===== config.mk =====
export PLATFORM = ihp-sg13g2
export DESIGN_NAME = clock_display_scan
export DESIGN_NICKNAME = d
export VERILOG_FILES = /design/src/rtl/clock_display_pkg.sv /design/src/rtl/bin2bcd_2digit.sv /design/src/rtl/clock_display_scan.sv
export SDC_FILE = /design/constraint.sdc
export NUM_CORES = 1
export LEC_CHECK = 0
export ABC_AREA = 1
export BUFFER_PORTS_ARGS = -buffer_cell sg13g2_buf_2
export CAP_MARGIN = 15
export CORE_MARGIN = 20
export CORE_UTILIZATION = 30
export DETAILED_ROUTE_END_ITERATION = 8
export PLACE_DENSITY = 0.55
export RECOVER_POWER = 100
export SLEW_MARGIN = 10
export SYNTH_ARGS = -nofsm -noshare
export SYNTH_HDL_FRONTEND = slang
export SYNTH_HIERARCHICAL = 1
export SYNTH_SLANG_ARGS = --single-unit

===== constraint.sdc =====
create_clock -name clk -period 2 [get_ports clk]
set_input_delay 0.6 -clock clk [delete_from_list [all_inputs] [get_ports clk]]
set_output_delay 0.6 -clock clk [all_outputs]
set_load 0.01 [all_outputs]

===== src/rtl/clock_display_pkg.sv =====
// Shared constants for the six-digit HH.MM.SS multiplexed display:
// segment codes {g,f,e,d,c,b,a}, digit slot indices and field maxima.
package clock_display_pkg;

   localparam logic [6:0] SEG_0    = 7'h3F;
   localparam logic [6:0] SEG_1    = 7'h06;
   localparam logic [6:0] SEG_2    = 7'h5B;
   localparam logic [6:0] SEG_3    = 7'h4F;
   localparam logic [6:0] SEG_4    = 7'h66;
   localparam logic [6:0] SEG_5    = 7'h6D;
   localparam logic [6:0] SEG_6    = 7'h7D;
   localparam logic [6:0] SEG_7    = 7'h07;
   localparam logic [6:0] SEG_8    = 7'h7F;
   localparam logic [6:0] SEG_9    = 7'h6F;
   localparam logic [6:0] SEG_DASH = 7'h40;

   localparam logic [2:0] DIG_HR_T  = 3'd0;
   localparam logic [2:0] DIG_HR_U  = 3'd1;
   localparam logic [2:0] DIG_MIN_T = 3'd2;
   localparam logic [2:0] DIG_MIN_U = 3'd3;
   localparam logic [2:0] DIG_SEC_T = 3'd4;
   localparam logic [2:0] DIG_SEC_U = 3'd5;

   localparam logic [5:0] HR_MAX = 6'd23;
   localparam logic [5:0] MS_MAX = 6'd59;

   // Out-of-range fields override the digit with a dash.
   function automatic logic [6:0] digit_code(input logic oor, input logic [3:0] d);
      logic [6:0] c;
      case (d)
         4'd0:    c = SEG_0;
         4'd1:    c = SEG_1;
         4'd2:    c = SEG_2;
         4'd3:    c = SEG_3;
         4'd4:    c = SEG_4;
         4'd5:    c = SEG_5;
         4'd6:    c = SEG_6;
         4'd7:    c = SEG_7;
         4'd8:    c = SEG_8;
         4'd9:    c = SEG_9;
         default: c = SEG_DASH;
      endcase
      return oor ? SEG_DASH : c;
   endfunction

endpackage


===== src/rtl/bin2bcd_2digit.sv =====
// Combinational 0..63 to two BCD digits, with a flag for values above MAX.
module bin2bcd_2digit #(
   parameter logic [5:0] MAX = 6'd59
) (
   input  logic [5:0] val_i,
   output logic [3:0] tens_o,
   output logic [3:0] units_o,
   output logic       oor_o
);

   always_comb begin
      tens_o = 4'd0;
      for (int t = 1; t <= 6; t++) begin
         if (val_i >= 6'(t * 10)) tens_o = 4'(t);
      end
      units_o = 4'(val_i - ({2'b00, tens_o} * 6'd10));
      oor_o   = (val_i > MAX);
   end

endmodule


===== src/rtl/clock_display_scan.sv =====
// Six-digit multiplexed HH.MM.SS scanner: per-frame snapshot of the time,
// one dead cycle at the start of every slot, fully registered pin outputs.
module clock_display_scan
   import clock_display_pkg::*;
#(
   parameter int DWELL          = 10,
   parameter bit SEG_ACTIVE_LOW = 1'b1
) (
   input  logic       clk,
   input  logic       rst_n,
   input  logic [4:0] hr,
   input  logic [5:0] min,
   input  logic [5:0] sec,
   input  logic       blank,
   output logic [6:0] seg,
   output logic       dp,
   output logic [5:0] an,
   output logic       frame_start
);

   localparam int CW = $clog2(DWELL);
   localparam logic [6:0] SEG_OFF = {7{SEG_ACTIVE_LOW}};
   localparam logic [5:0] AN_OFF  = {6{SEG_ACTIVE_LOW}};

   logic [CW-1:0] cnt_q, cnt_d;
   logic [2:0]    digit_q, digit_d;
   logic [4:0]    snap_hr_q;
   logic [5:0]    snap_min_q, snap_sec_q;
   logic [6:0]    seg_q, seg_d;
   logic [5:0]    an_q, an_d;
   logic          dp_q, dp_d;
   logic          fs_q;
   logic          snap_en, cnt_last, an_act;
   logic [6:0]    code;

   logic [3:0] hr_t, hr_u, min_t, min_u, sec_t, sec_u;
   logic       hr_oor, min_oor, sec_oor;

   bin2bcd_2digit #(.MAX(HR_MAX)) u_hr (
      .val_i({1'b0, snap_hr_q}), .tens_o(hr_t), .units_o(hr_u), .oor_o(hr_oor));
   bin2bcd_2digit #(.MAX(MS_MAX)) u_min (
      .val_i(snap_min_q), .tens_o(min_t), .units_o(min_u), .oor_o(min_oor));
   bin2bcd_2digit #(.MAX(MS_MAX)) u_sec (
      .val_i(snap_sec_q), .tens_o(sec_t), .units_o(sec_u), .oor_o(sec_oor));

   always_comb begin
      cnt_last = (cnt_q == CW'(DWELL - 1));
      cnt_d    = cnt_last ? '0 : cnt_q + 1'b1;
      digit_d  = digit_q;
      if (cnt_last) digit_d = (digit_q == DIG_SEC_U) ? DIG_HR_T : digit_q + 3'd1;
      snap_en  = (digit_q == DIG_HR_T) && (cnt_q == '0);

      case (digit_q)
         DIG_HR_T:  code = digit_code(hr_oor, hr_t);
         DIG_HR_U:  code = digit_code(hr_oor, hr_u);
         DIG_MIN_T: code = digit_code(min_oor, min_t);
         DIG_MIN_U: code = digit_code(min_oor, min_u);
         DIG_SEC_T: code = digit_code(sec_oor, sec_t);
         DIG_SEC_U: code = digit_code(sec_oor, sec_u);
         default:   code = SEG_DASH;
      endcase

      // The first cycle of each slot is dead time to avoid ghosting.
      an_act = (cnt_q != '0) && !blank;
      an_d   = an_act ? (6'b1 << digit_q) : 6'b0;
      seg_d  = an_act ? code : 7'h00;
      dp_d   = an_act && ((digit_q == DIG_HR_U) || (digit_q == DIG_MIN_U));
   end

   always_ff @(posedge clk or negedge rst_n) begin
      if (!rst_n) begin
         cnt_q      <= '0;
         digit_q    <= DIG_HR_T;
         snap_hr_q  <= '0;
         snap_min_q <= '0;
         snap_sec_q <= '0;
         seg_q      <= SEG_OFF;
         an_q       <= AN_OFF;
         dp_q       <= SEG_ACTIVE_LOW;
         fs_q       <= 1'b0;
      end else begin
         cnt_q   <= cnt_d;
         digit_q <= digit_d;
         if (snap_en) begin
            snap_hr_q  <= hr;
            snap_min_q <= min;
            snap_sec_q <= sec;
         end
         seg_q <= seg_d ^ SEG_OFF;
         an_q  <= an_d ^ AN_OFF;
         dp_q  <= dp_d ^ SEG_ACTIVE_LOW;
         fs_q  <= snap_en;
      end
   end

   assign seg         = seg_q;
   assign an          = an_q;
   assign dp          = dp_q;
   assign frame_start = fs_q;

endmodule


Word level (Yosys, flattened, before mapping)

Memories as Yosys holds them, arrays and structs flattened.
Cells that the tools add are included.

Add/subtract/negate cells: 5
Multiply operators: 3
Order comparisons: 21
Equal/unequal tests: 6
Shift-type cells: 1
Mux-type cells: 29
Bitwise operators: 3
Reduce and logical (&&, ||, !) cells: 8

Operator list:

| cell                                                                   | number |
|---|---|
| 7-bit 2-to-1 mux                                                       | 7 |
| 7-bit case mux with 6 select lines                                     | 1 |
| 6-bit >= comparator (second input constant)                            | 6 |
| 3-bit 2-to-1 mux                                                       | 10 |
| 6-bit by 5-bit >= comparator with 1-bit output (second input constant) | 4 |
| 5-bit by 6-bit >= comparator with 1-bit output (second input constant) | 3 |
| 6-bit by 4-bit >= comparator with 1-bit output (second input constant) | 2 |
| 6-bit > comparator (second input constant)                             | 2 |
| 2-bit 2-to-1 mux                                                       | 6 |
| 4-bit subtractor                                                       | 3 |
| 5-bit >= comparator (second input constant)                            | 2 |
| 3-bit by 3-bit multiplier with 3-bit output (second input constant)    | 3 |
| 7-bit inverter                                                         | 1 |
| 3-bit by 2-bit == test with 1-bit output (second input constant)       | 2 |
| 3-bit == test (second input constant)                                  | 2 |
| 6-bit 2-to-1 mux                                                       | 1 |
| 6-bit inverter                                                         | 1 |
| 1-bit by 3-bit << shifter with 6-bit output (first input constant)     | 1 |
| 5-bit by 4-bit >= comparator with 1-bit output (second input constant) | 1 |
| 5-bit > comparator (second input constant)                             | 1 |
| 4-bit by 1-bit adder with 4-bit output (second input constant)         | 1 |
| 4-bit == test (second input constant)                                  | 1 |
| 4-bit zero test                                                        | 1 |
| 4-bit 2-to-1 mux                                                       | 1 |
| other kinds (9)                                                        | 13 |

Register bits: 39
Memory bits (read-only): 672
Logic and storage cells: 91
Memories: 6

Memory list:

| name             | depth | bits a word | read ports | clocked after memory_dff | wr ports | line                    | text |
|---|---|---|---|---|---|---|---|
| (name not given) | 16    | 7           | 1          | 0                        | 0        | clock_display_pkg.sv:30 | `case (d)` |
| (name not given) | 16    | 7           | 1          | 0                        | 0        | clock_display_pkg.sv:30 |  |
| (name not given) | 16    | 7           | 1          | 0                        | 0        | clock_display_pkg.sv:30 |  |
| (name not given) | 16    | 7           | 1          | 0                        | 0        | clock_display_pkg.sv:30 |  |
| (name not given) | 16    | 7           | 1          | 0                        | 0        | clock_display_pkg.sv:30 |  |
| (name not given) | 16    | 7           | 1          | 0                        | 0        | clock_display_pkg.sv:30 |  |

Longest topological paths before layout

Gate-level depths: netlist of run 1.
An unclocked memory read counts as a cell.

Depth in word-level cells: 14
Gate-level depth with buffers: 23

Modules after synthesis

The synthesis of run 1 kept the hierarchy.

By module, submodules not included:

| module                      | instances | cells an instance | area an instance (um^2) | sequential area each (um^2) |
|---|---|---|---|---|
| clock_display_scan          | 1         | 324               | 4352.7                  | 1910.6 |
| bin2bcd_2digit at u_min ... | 2         | 43                | 408.2                   | 0.0 |
| bin2bcd_2digit at u_hr      | 1         | 41                | 350.2                   | 0.0 |

Least setup slack after synthesis of run 1

OpenSTA, ideal clock, no wires.

Kind: reg2reg
From: reg snap_min_q[2]
To: reg seg_q[3] (netlist: seg[3])
Setup time: 0.118 ns
Arrival: 1.438 ns
Data required time: 1.882 ns
Setup slack: 0.445 ns
Cell stages (with the launch flop): 21
Path buffers: 0
Clock period less this slack: 1.555 ns
Cells stage by stage: dfrbpq_1 -> inv_8 -> nand2_2 -> nand2_2 -> nand2_2 -> nand2_2 -> nand2_2 -> nand2_2 -> nand2_2 -> nand2_2 -> nand2_2 -> xnor2_1 -> inv_1 -> o21ai_1 -> nor2_1 -> o21ai_1 -> nand2_1 -> nand2_1 -> nand2_1 -> nor2b_1 -> nor2b_1

Word-level cells in the longest chain between the ends: 14
Elaborated cells on any way between the ends: 22
Those cells by class: add/sub (1); mul (1); order compare (7); mux (10); bitwise (1); memory (2)

Ends and longest elaborated chain:

| element                                        | line                     | text |
|---|---|---|
| start: declaration                             | clock_display_scan.sv:28 | `logic [5:0] snap_min_q, snap_sec_q;` |
| start signal: assignment                       | clock_display_scan.sv:86 | `snap_min_q <= min;` |
| 6-bit by 4-bit >= comparator with 1-bit output | bin2bcd_2digit.sv:14     | `if (val_i >= 6'(t * 10)) tens_o = 4'(t);` |
| 1-bit 2-to-1 mux                               | bin2bcd_2digit.sv:14     |  |
| 2-bit 2-to-1 mux (2 in a row)                  | bin2bcd_2digit.sv:14     |  |
| 3-bit 2-to-1 mux (2 in a row)                  | bin2bcd_2digit.sv:14     |  |
| 3-bit 2-to-1 mux *                             | bin2bcd_2digit.sv:14     |  |
| 3-bit by 3-bit multiplier with 3-bit output *  | bin2bcd_2digit.sv:16     | `units_o = 4'(val_i - ({2'b00, tens_o} * 6'd10));` |
| 4-bit subtractor *                             | bin2bcd_2digit.sv:16     |  |
| via min_u[1]                                   | clock_display_scan.sv:36 | `logic [3:0] hr_t, hr_u, min_t, min_u, sec_t, sec_u;` |
| memory read 16 x 7 bit *                       | -                        |  |
| 7-bit 2-to-1 mux *                             | clock_display_pkg.sv:43  | `return oor ? SEG_DASH : c;` |
| 7-bit case mux with 6 select lines *           | clock_display_scan.sv:53 | `case (digit_q)` |
| 7-bit 2-to-1 mux *                             | clock_display_scan.sv:66 | `seg_d = an_act ? code : 7'h00;` |
| 7-bit inverter (no source line) *              | -                        |  |
| end signal: assignment                         | clock_display_scan.sv:89 | `seg_q <= seg_d ^ SEG_OFF;` |
| end: declaration                               | clock_display_scan.sv:29 | `logic [6:0] seg_q, seg_d;` |

The timed path passes the listed nets; every way through them passes the cells marked *.
A chain may end at the register's enable or synchronous reset.

Worst setup path in the final report of run 1

From: reg snap_sec_q[2]
To: reg seg_q[2] (netlist: seg[2])

Word-level cells in the longest chain between the ends: 14
Elaborated cells on any way between the ends: 22
Those cells by class: add/sub (1); mul (1); order compare (7); mux (10); bitwise (1); memory (2)

Ends and longest elaborated chain:

| element                                        | line                     | text |
|---|---|---|
| start: declaration                             | clock_display_scan.sv:28 |  |
| start signal: assignment                       | clock_display_scan.sv:76 | `snap_sec_q <= '0;` |
| start signal: assignment                       | clock_display_scan.sv:87 | `snap_sec_q <= sec;` |
| 6-bit by 4-bit >= comparator with 1-bit output | bin2bcd_2digit.sv:14     |  |
| 1-bit 2-to-1 mux                               | bin2bcd_2digit.sv:14     |  |
| 2-bit 2-to-1 mux (2 in a row)                  | bin2bcd_2digit.sv:14     |  |
| 3-bit 2-to-1 mux (3 in a row)                  | bin2bcd_2digit.sv:14     |  |
| 3-bit by 3-bit multiplier with 3-bit output    | bin2bcd_2digit.sv:16     |  |
| 4-bit subtractor *                             | bin2bcd_2digit.sv:16     |  |
| via sec_u[3]                                   | clock_display_scan.sv:36 |  |
| memory read 16 x 7 bit *                       | -                        |  |
| 7-bit 2-to-1 mux *                             | clock_display_pkg.sv:43  |  |
| 7-bit case mux with 6 select lines *           | clock_display_scan.sv:53 |  |
| 7-bit 2-to-1 mux *                             | clock_display_scan.sv:66 |  |
| 7-bit inverter (no source line) *              | -                        |  |

Marked as above.

==> impl_results.md, run 1 <==
* DRC viols at 0
* Post-route total power at between 1.5 and 2 mW
* Synth area leader: dfrbpq_1
* Signal arrival time at the worst endpoint at roughly 1.9 ns
* DIE AREA at around 0.031 mm²
* Hold Vio Cnt, Final at 0
* Total cell area at the placement stage at 0.00586 mm²
* Antenna cell count at 0
* Power per cell area at roughly 290 mW/mm²
* Post-synthesis cell type count at 30
* Clock tree sinks at 39
* Avg Synthesized Cell Area at 12.2 µm²
* Utilization after layout at 33.3%
* Maximum number of buffers from clock root to sink at 2
* Sequential fraction of the synthesis area at roughly a third
* Type of the worst min-delay path: reg -> reg
* Ratio of final minimum period to clock period at 90.1%
* CTS tree: done
* Count of boundary I/O pins at 35
* Share of the synthesized area in the top cell type at 34.6%
* Hold-fix buffers at CTS at 0
* Effective utilization at floorplan at between 30% and 40%
* Time the worst path needs with I/O delays and setup at approximately 1.8 ns
* Metal2 layer wirelength in the final routing at about 4800 µm
* Die height at between 150 and 200 µm
* Final estimated routing congestion in global placement at 0.499
* Static power due to leakage at around 760 nW
* VDD IR max at ~2 mV
* Final-stage net count at between 500 and 600
* F_max at ~560 MHz
* Worst relative slew slack at 83.8%
* Clock latency at the later pin of the worst-skew pair at roughly 0.23 ns
* Final-layout fill cell count at between 1000 and 1500
* Vias in the first global route at between 2000 and 3000
* Iteration-0 DRC Markers at between 100 and 150
* Post-route clock skew at roughly 0.0065 ns
* H-tree depth at 3
* Setup repair after global routing missed its margin: false
* Cells after Synth at ~450
* Total GRT Usage at between 4 and 5%
* Number of rows in the core area at 35
* Count leader, synth: inv_1
* Count of synthesis-stage warnings from yosys at 6
* Placeable core region at 0.0179 mm²
* Post-detail-place hpwl at a little over 8000 µm
* Die extent in x at 176 µm
* Overall routed net length at about 9900 µm
* Number of synthesized register bits at 39
* Largest net degree at the start of global routing at 9
* Antenna violations before repair at 0
* Final hold slack at about 0.29 ns
* Gates resized, CTS repair at 0
* Pins over their fanout limit at 0
* First-pass GRT wire length at about 16000 µm
* Startpoint type of the worst setup path: flop
* Post-Syn Area at about 0.0055 mm²
* Maxcap violations at 0
* Leading post-synthesis cells by cell area: dfrbpq_1 (35%), nand2_1 (9.7%), o21ai_1 (8.2%)
* Metal3 Routed Length at roughly 5000 µm
* Total vias in the final route at 2788
* Number of I/O port buffers at 34
* Post-route cell area at 0.00596 mm²
* Vias per inst at 5.54
* Total grt overflow at 0
* Endpoints failing setup at 0
* Category of the critical setup timing path: reg -> reg
* Largest driver fanout on the critical path at 4
* Data required time at the worst endpoint at roughly 2.1 ns
* Setup TNS at 0 ns
* Outcome: finished, final reports clean
* Slew Limit Fails at 0
* Router iterations before antenna repair at 4
* Drt wl/cell at 19.8 µm
* Primary flip-flop cell chosen by synthesis mapping: dfrbpq_1
* Endpoint type of the worst setup path: flop
* Transition time at the pin with the least slew margin at roughly 0.41 ns
* Routed Metal4 length at approximately 130 µm
* Total CTS buffers at 9
* Synth top cells by count: inv_1 (78), nand2_1 (74), o21ai_1 (50), a21oi_1 (43), dfrbpq_1 (39)
* Root buffer selected by CTS: buf_4
* Clock slew at the register clock pins of the worst setup and hold paths at 0.05 ns
* Growth of design area from synthesis to finish at 8.05%
* Residual antenna-violating net count after detailed routing at 0
* Tap Cells at 0
* Ratio of cells with drive above 1 in the final layout at ~15%
-- final cells by class --
class	count	area, µm²	area share, %
multi-input cells	314	2970	49.7
flip-flops and latches	39	1910	32.0
inverters	85	519	8.70
repair buffers	47	374	6.27
clock buffers	9	131	2.19
tie cells	8	58.1	0.974
clock inverters	1	5.44	0.0913
-- logic make-up after synthesis --
group           Yosys count  share of synthesized area, %
flops                    39                          34.6
simple gates            190                          29.5
other cells               4                         0.526
buf+inv                  94                          10.9
compound gates           99                          16.8
xor+xnor                  8                          2.10
mux                      17                          5.59
-- flip-flops by register name (all words and copies together) (netlist names) --
name	flops
snap_sec_q	6
frame_start	1
cnt_q	4
an	6
seg	7
digit_q	3
snap_hr_q	5
snap_min_q	6
dp	1
-- what timing repair did --
item | CTS | global route
endpoints found under the setup margin | 0 | 4
setup buffers | 0 | 1
hold endpoints to repair | 0 | 0
-- per-stage QoR --
step,cells,worst slack [ns]
2_1_floorplan,455,0.445
3_5_place_dp,492,0.156
3_3_place_gp,492,0.151
6_report,503,0.198
5_1_grt,503,0.00519
4_1_cts,502,0.143
-- where the power goes --
group / internal (mW) / total (mW) / switching [mW]
logic: 0.110 / 0.304 / 0.194
clock network: 0.167 / 0.348 / 0.180
registers: 1.06 / 1.08 / 0.0189
-- routing by layer --
metal / GRT usage [%] / part of all wire (%) / up-vias
Metal5: 0 / 0.11 / -
Metal4: 0 / 1.3 / 2
Metal3: 8.06 / 50 / 37
Metal2: 10.1 / 48 / 1193
Metal1: - / - / 1556
-- critical path: stages (launching register included) --
cell and delay, ns:
dfrbpq_1 0.27, inv_8 0.05, nand2_2 0.05, nand2_2 0.05, a21oi_1 0.10, nand2_2 0.07
nand2_2 0.04, nand2_1 0.06, nand2_2 0.07, nand2_2 0.06, nand2_1 0.04, nand2_1 0.06
a21oi_1 0.13, inv_1 0.05, a21oi_1 0.07, nand2b_1 0.10, inv_1 0.08, o21ai_1 0.06
a21oi_1 0.10, nor3_1 0.10, nor2_1 0.07
-- worst paths after layout --
check	from	to	slack [ns]	cells past startpoint
worst min-delay path	cnt_q[0]	cnt_q[0]	0.29	1
max in group asynchronous	rst_n	snap_min_q[2]	0.98	2
worst min register to register	cnt_q[0]	cnt_q[0]	0.29	1
min in group asynchronous	rst_n	snap_hr_q[1]	0.72	1
worst max register to register	snap_sec_q[2]	seg[2]	0.20	20
worst max-delay path	snap_sec_q[2]	seg[2]	0.20	20
-- cell usage in the layout, fill, tap and decap left out, types with 8 or more instances in the layout --
master / count
mux2_1: 17
inv_1: 79
nand2_1: 76
tielo: 8
buf_1: 29
buf_4: 9
nor2_1: 35
a21oi_1: 43
nand2_2: 26
nand3_1: 14
buf_2: 18
nor2_2: 8
nor3_1: 10
o21ai_1: 50
dfrbpq_1: 39
(Power assumes the default switching activity.)
==> run 2, diff against run 1 <==
BUFFER_PORTS_ARGS = unset   (was -buffer_cell sg13g2_buf_2)
DONT_BUFFER_PORTS = 1   (was unset)
PLACE_DENSITY = 0.53   (was 0.55)
==> run 2 against run 1 <==
  * Power is 1.2% lower
  * Fmax is 0.44% lower
  * Sequential power hardly changed
  * First-iteration DRC count is 13% lower
  * Design area is 5.1% lower
  * Cell count is 7.4% lower
  * Largest cell class unchanged
  * Highest routed layer is now Metal4
==> impl_results.md, run 2 (synthesized netlist as in run 1, its figures left out) <==
* Outcome: finished, final reports clean
* Clock tree sinks at 39 (unchanged)
* Min-Delay Startpoint: cnt_q[0]
* Maxcap violations at 0 (unchanged)
* Number of flip-flops under the largest register name at 7 (unchanged)
* Total cell area at the placement stage at 0.00551 mm² (-6.0%)
* Total grt overflow at 0 (unchanged)
* Ratio of cells with drive above 1 in the final layout at 12.7% (-2.2 points)
* Maximum number of buffers from clock root to sink at 2 (unchanged)
* Vias per inst at 5.78 (+4.3%)
* Setup crit start: snap_min_q[3]
* H-tree depth at 3 (unchanged)
* Antenna cell count at 0 (unchanged)
* Number of I/O port buffers at 0 (-100%)
* Iteration-0 DRC Markers at 101 (-13%)
* Static power due to leakage at 775 nW (+1.8%)
* Total vias in the final route at 2694 (-3.4%)
* Endpoint type of the worst setup path: flop
* Largest driver fanout on the critical path at 6 (+2)
* Die extent in x at 176 µm (unchanged)
* Signal arrival time at the worst endpoint at 1.93 ns (+0.03 ns)
* Hold-fix buffers at CTS at 0 (unchanged)
* Worst relative slew slack at 88.5% (+4.7 points)
* Die height at 176 µm (unchanged)
* Hold Path Depth at 1 (unchanged)
* Slew Limit Fails at 0 (unchanged)
* Worst hold path endpoint: cnt_q[0]
* Total CTS buffers at 9 (unchanged)
* Cell with the largest stage delay on the worst path: dfrbpq_1
* Count of boundary I/O pins at 35 (unchanged)
* Clock latency at the later pin of the worst-skew pair at 0.23 ns (about the same)
* Most frequent cells in the layout: inv_1 (79), nand2_1 (75), o21ai_1 (50), a21oi_1 (44)
* Post-route cell area at 0.00566 mm² (-5.1%)
* Power per cell area at 303 mW/mm² (+4.1%)
* Post-detail-place hpwl at 7870 µm (-3.4%)
* Type of the worst min-delay path: reg -> reg
* Vias in the first global route at 2784 (-3.3%)
* CP most frequent cell: nand2_2
* Clock slew at the register clock pins of the worst setup and hold paths at 0.05 ns (about the same)
* Final hold slack at 0.285 ns (-0.00161 ns)
* Ratio of final minimum period to clock period at 90.5% (+0.40 points)
* First-pass GRT wire length at 16100 µm (-0.22%)
* Data required time at the worst endpoint at 2.12 ns (+0.02 ns)
* Placeable core region at 0.0179 mm² (unchanged)
* Growth of design area from synthesis to finish at 2.60%
* Drt wl/cell at 20.9 µm (+5.9%)
* CP cell instances: inv_4, nand2_2, nand2_2, nand2_2, nand2_2, nand2_2, nand2_2, nand2_2, nand2_2, nand2_2, xnor2_1, inv_1, o21ai_1, nor2_1, o21ai_1, nand2_1, nand2_1, nand2_1, nor2b_1, nor2b_1
* Time the worst path needs with I/O delays and setup at 1.81 ns (+0.00793 ns)
* Total GRT Usage at 4.47% (-0.022 points)
* Startpoint type of the worst setup path: flop
* Root buffer selected by CTS: buf_4
* Category of the critical setup timing path: reg -> reg
* Largest net degree at the start of global routing at 40 (+31)
* Slowest cell delay on critical path at 0.24 ns (-0.03 ns)
* Transition time at the pin with the least slew margin at 0.289 ns (-0.118 ns)
* Utilization after layout at 31.6% (-1.7 points)
* Post-route clock skew at 0.00923 ns (+0.00276 ns)
* Endpoints failing setup at 0 (unchanged)
* Beginning of the worst register-to-register path: snap_min_q[3]
* Effective utilization at floorplan at 30.8% (unchanged)
* DIE AREA at 0.0308 mm² (unchanged)
* Router iterations before antenna repair at 4 (unchanged)
* Final-stage net count at 487 (-7.1%)
* Path depth of the worst reg2reg path at 20 (unchanged)
* Commonest non-fill, non-tap cell in the layout: inv_1
* Pins over their fanout limit at 0 (unchanged)
* F_max at 553 MHz (-0.44%)
* Slack of the worst reg-to-reg path at 0.19 ns (about the same)
* Overall routed net length at 9750 µm (-1.9%)
* Tap Cells at 0 (unchanged)
* DRC viols at 0 (unchanged)
* Residual antenna-violating net count after detailed routing at 0 (unchanged)
* VDD IR max at 2.15 mV (+7.4%)
* Hold Vio Cnt, Final at 0 (unchanged)
* R2r endpoint: seg[3]
* Antenna violations before repair at 0 (unchanged)
* Number of rows in the core area at 35 (unchanged)
* Final estimated routing congestion in global placement at 0.493 (-1.3%)
* CTS tree: done
[run 2: cell count changes in the layout (fill, tap and decap cells not counted), sizes merged]
cell,before,now
buf,56,19
[run 2: area by class of cell]
class | instances | area, µm²
clock buffers | 9 | 131
clock inverters | 1 | 5.44
fillers | 1253 | 12200
inverters | 85 | 519
multi-input cells | 314 | 2960
flip-flops and latches | 39 | 1920
tie cells | 8 | 58.1
repair buffers | 10 | 72.6
[run 2: worst max path at each step]
| stage | endpoint | slack (ns) | cells after the start |
|---|---|---|---|
| 5_1_grt | seg[0] | -0.006 | 14 |
| 3_3_place_gp | seg[2] | 0.1 | 17 |
| 6_report | seg[3] | 0.19 | 20 |
| 4_1_cts | seg[2] | 0.09 | 17 |
| 2_1_floorplan | seg[3] | 0.44 | 20 |
| 3_5_place_dp | seg[2] | 0.12 | 17 |
[run 2: per-stage QoR]
step	worst slack [ns]	TNS, ns	std cells	power (mW)
6_report	0.190	0	466	1.71
5_1_grt	-0.00632	-0.00632	466	1.81
4_1_cts	0.0944	0	462	1.72
3_5_place_dp	0.118	0	452	1.37
3_3_place_gp	0.0962	0	452	1.36
2_1_floorplan	0.445	0	455	1.32
[run 2: layer usage]
metal,track usage (%),routed length (µm)
Metal5,0,0
Metal4,0,223
Metal2,9.55,4450
Metal3,8.41,5070
[run 2: worst max-delay path, delay by kind of cell (launching register included)]
kind / cells / cell delay (ns)
xor gates and xnor gates: 1 / 0.16
buffers and inverters: 2 / 0.16
AOI/OAI and AO/OA: 2 / 0.31
and+or+nand+nor: 15 / 0.81
DFF: 1 / 0.24
[run 2: power breakdown]
part | total (mW) | internal [mW] | switching [mW]
Sequential | 1.09 | 1.07 | 0.0190
Combinational | 0.279 | 0.0977 | 0.181
Clock | 0.350 | 0.167 | 0.183
Total | 1.71 | 1.33 | 0.384
[run 2: repair_timing]
| item | 4_1_cts | 5_1_grt |
|---|---|---|
| setup buffers | 0 | 4 |
| setup endpoints to repair | 0 | 5 |
| resized for setup | 0 | 3 |
==> run 3, diff against run 2 <==
SYNTH_HIERARCHICAL = unset   (was 1)
==> run 3 against run 2 <==
  * Critical path depth shrank 2
  * Sequential share of layout area grew 7.1 points
  * Synthesized cell count shrank 21%
  * Clock-buffer cell count is the same
  * Critical path type unchanged
  * Clock power shrank 2%
  * Largest power group unchanged
  * Hold slack gained 0.013 ns
  * Highest routed layer unchanged
  * Cell count shrank 20%
==> impl_results.md, run 3 <==
* Clock slew at the register clock pins of the worst setup and hold paths at 0.04 ns (about the same)
* R2r endpoint: seg[0]
* Min-Delay Startpoint: cnt_q[0]
* Hold-fix buffers at CTS at 0 (unchanged)
* Slowest cell delay on critical path at 0.22 ns (-0.02 ns)
* DIE AREA at 0.0265 mm² (-14%)
* Beginning of the worst register-to-register path: snap_min_q[5]
* Post-synthesis cell type count at 25 (-17%)
* Sequential fraction of the synthesis area at 42.3% (+7.6 points)
* Slack of the worst reg-to-reg path at 0.36 ns (+0.17 ns)
* Setup repair after global routing missed its margin: false
* Power per cell area at 342 mW/mm² (+13%)
* H-tree depth at 3 (unchanged)
* Antenna violations before repair at 0 (unchanged)
* Final-stage net count at 393 (-19%)
* Hold Path Depth at 1 (unchanged)
* Category of the critical setup timing path: reg -> reg
* Tap Cells at 0 (unchanged)
* Overall routed net length at 8450 µm (-13%)
* Transition time at the pin with the least slew margin at 0.381 ns (+0.0914 ns)
* Worst relative slew slack at 84.8% (-3.6 points)
* Path depth of the worst reg2reg path at 18 (-10%)
* Leading post-synthesis cells by cell area: dfrbpq_1 (42%), nand2_1 (13%), o21ai_1 (7.6%)
* Worst hold path endpoint: cnt_q[0]
* Clock latency at the later pin of the worst-skew pair at 0.23 ns (about the same)
* Root buffer selected by CTS: buf_4
* Worst setup slack after layout at 0.363 ns (+0.173 ns)
* Effective utilization at floorplan at 31.5% (+0.70 points)
* Iteration-0 DRC Markers at 67 (-34%)
* Buffer count from post-CTS setup fixing at 0 (unchanged)
* Drt wl/cell at 22.7 µm (+8.6%)
* Hold Vio Cnt, Final at 0 (unchanged)
* Synth area leader: dfrbpq_1
* Vias in the first global route at 2241 (-20%)
* Number of I/O port buffers at 0 (unchanged)
* Number of rows in the core area at 31 (-11%)
* Count of synthesis-stage warnings from yosys at 1 (-5)
* CTS tree: done
* Endpoints failing setup at 0 (unchanged)
* Metal2 layer wirelength in the final routing at 4140 µm (-7.1%)
* Utilization after layout at 32.6% (+0.94 points)
* Ratio of cells with drive above 1 in the final layout at 7.53% (-5.1 points)
* Gates resized, CTS repair at 0 (unchanged)
* Metal3 Routed Length at 4070 µm (-20%)
* Number of synthesized register bits at 39 (unchanged)
* Antenna cell count at 0 (unchanged)
* Post-detail-place hpwl at 6870 µm (-13%)
* Final estimated routing congestion in global placement at 0.484 (-1.7%)
* F_max at 611 MHz (+11%)
* Largest driver fanout on the critical path at 6 (unchanged)
* Static power due to leakage at 615 nW (-21%)
* Time the worst path needs with I/O delays and setup at 1.64 ns (-0.173 ns)
* Type of the worst min-delay path: reg -> reg
* Count of boundary I/O pins at 35 (unchanged)
* Vias per inst at 5.98 (+3.4%)
* Placeable core region at 0.0143 mm² (-20%)
* CP cell instances: inv_1, nand2_1, nor2b_1, nand2_1, nand2_2, nand2_1, nand2_1, nand2_2, nand2_1, nand2_1, nor2_1, inv_1, nand2_1, nand3_1, nand2_1, nand2_1, nor2b_1, nor2b_1
* Largest net degree at the start of global routing at 40 (unchanged)
* Residual antenna-violating net count after detailed routing at 0 (unchanged)
* Post-route total power at 1.60 mW (-6.8%)
* Signal arrival time at the worst endpoint at 1.75 ns (-0.18 ns)
* Growth of design area from synthesis to finish at 3.29%
* Pins over their fanout limit at 0 (unchanged)
* Outcome: finished, final reports clean
* Cell with the largest stage delay on the worst path: dfrbpq_1
* Router iterations before antenna repair at 4 (unchanged)
* Share of the synthesized area in the top cell type at 42.3% (+7.6 points)
* Cells after Synth at 357 (-21%)
* Total grt overflow at 0 (unchanged)
* CP most frequent cell: nand2_1
* Clock tree sinks at 39 (unchanged)
* Commonest non-fill, non-tap cell in the layout: nand2_1
* Data required time at the worst endpoint at 2.12 ns (about the same)
* Maxcap violations at 0 (unchanged)
* First-pass GRT wire length at 13400 µm (-17%)
* Ratio of final minimum period to clock period at 81.8% (-8.7 points)
* Primary flip-flop cell chosen by synthesis mapping: dfrbpq_1
* Endpoint type of the worst setup path: flop
* Synth top cells by count: nand2_1 (81), inv_1 (57), dfrbpq_1 (39), o21ai_1 (38), nor2_1 (28)
* Number of flip-flops under the largest register name at 7 (unchanged)
* Number of nets in the synthesized netlist at around 380
* Final hold slack at 0.297 ns (+0.0125 ns)
* Total GRT Usage at 4.53% (+0.061 points)
* VDD IR max at 4.50 mV (+110%)
* Post-route clock skew at 0.00481 ns (-0.00443 ns)
* DRC viols at 0 (unchanged)
* DR top layer: Metal4
* Maximum number of buffers from clock root to sink at 2 (unchanged)
* Routed Metal4 length at 238 µm (+6.7%)
* Startpoint type of the worst setup path: flop
* Setup TNS at 0 ns (unchanged)
* Die extent in x at 163 µm (-7.3%)
* Post-Syn Area at 0.00452 mm² (-18%)
* Slew Limit Fails at 0 (unchanged)
* Post-place setup slack at 0.385 ns (+0.267 ns)
* Total CTS buffers at 9 (unchanged)
* Die height at 163 µm (-7.3%)
* Count leader, synth: nand2_1
* Total vias in the final route at 2223 (-17%)
* Most frequent cells in the layout: nand2_1 (85), inv_1 (59), dfrbpq_1 (39), o21ai_1 (38), nor2_1 (30)
* Avg Synthesized Cell Area at 12.7 µm² (+3.5%)
==> run 3: cell count changes after synthesis, moves of 4 or more <==
cell / previous run / this run
mux2_1: 17 / 4
o21ai_1: 50 / 38
nand2_2: 28 / 11
nor2_1: 34 / 28
a21oi_1: 43 / 22
nand2_1: 74 / 81
nand3_1: 14 / 20
tielo: 4 / 0
inv_2: 1 / 6
nor2_2: 9 / 5
inv_1: 78 / 57
==> run 3: per-layer routing <==
| metal | vias to the layer above | global-route usage (%) |
|---|---|---|
| Metal1 | 1196 | - |
| Metal3 | 51 | 7.64 |
| Metal4 | 0 | 0 |
| Metal5 | - | 0 |
| Metal2 | 976 | 10.8 |
==> run 3: logic make-up after synthesis <==
| logic type | count (synthesis) | share of synthesized area (%) |
|---|---|---|
| compound gates | 69 | 14.6 |
| xor+xnor | 6 | 1.93 |
| buf+inv | 68 | 8.71 |
| flops | 39 | 42.3 |
| mux | 4 | 1.61 |
| simple gates | 171 | 30.9 |
==> run 3: per-stage QoR <==
step / cell area [µm²] / instances
4_1_cts: 4730 / 372
5_1_grt: 4670 / 372
3_5_place_dp: 4590 / 362
6_report: 4670 / 372
2_1_floorplan: 4520 / 357
3_3_place_gp: 4590 / 362
==> run 3: final cells by class <==
class / count / area (µm²)
clock buffers: 9 / 131
clock inverters: 1 / 5.44
fillers: 986 / 9670
inverters: 64 / 363
multi-input cells: 250 / 2200
flip-flops and latches: 39 / 1910
repair buffers: 9 / 65.3
==> run 3: how the worst max path moves through the flow <==
stage	start	end	slack, ns	cells past startpoint
after floorplan	snap_sec_q[2]	seg[6]	0.66	15
after global placement	snap_sec_q[2]	seg[6]	0.42	15
after detailed placement	snap_sec_q[2]	seg[6]	0.38	15
after CTS	snap_sec_q[2]	seg[6]	0.37	15
after global routing	snap_sec_q[2]	seg[6]	0.14	15
final	snap_min_q[5]	seg[0]	0.36	18
==> run 3: report_power, final <==
part	internal, mW	switching [mW]
clock	0.166	0.175
combinational	0.0631	0.118
sequential	1.06	0.0136
==> run 3: worst max-delay path: cells and delay by family, from the launching register on <==
family        cells  cell delay (ns)
flops             1             0.22
simple gates     16             1.21
buf+inv           2             0.11
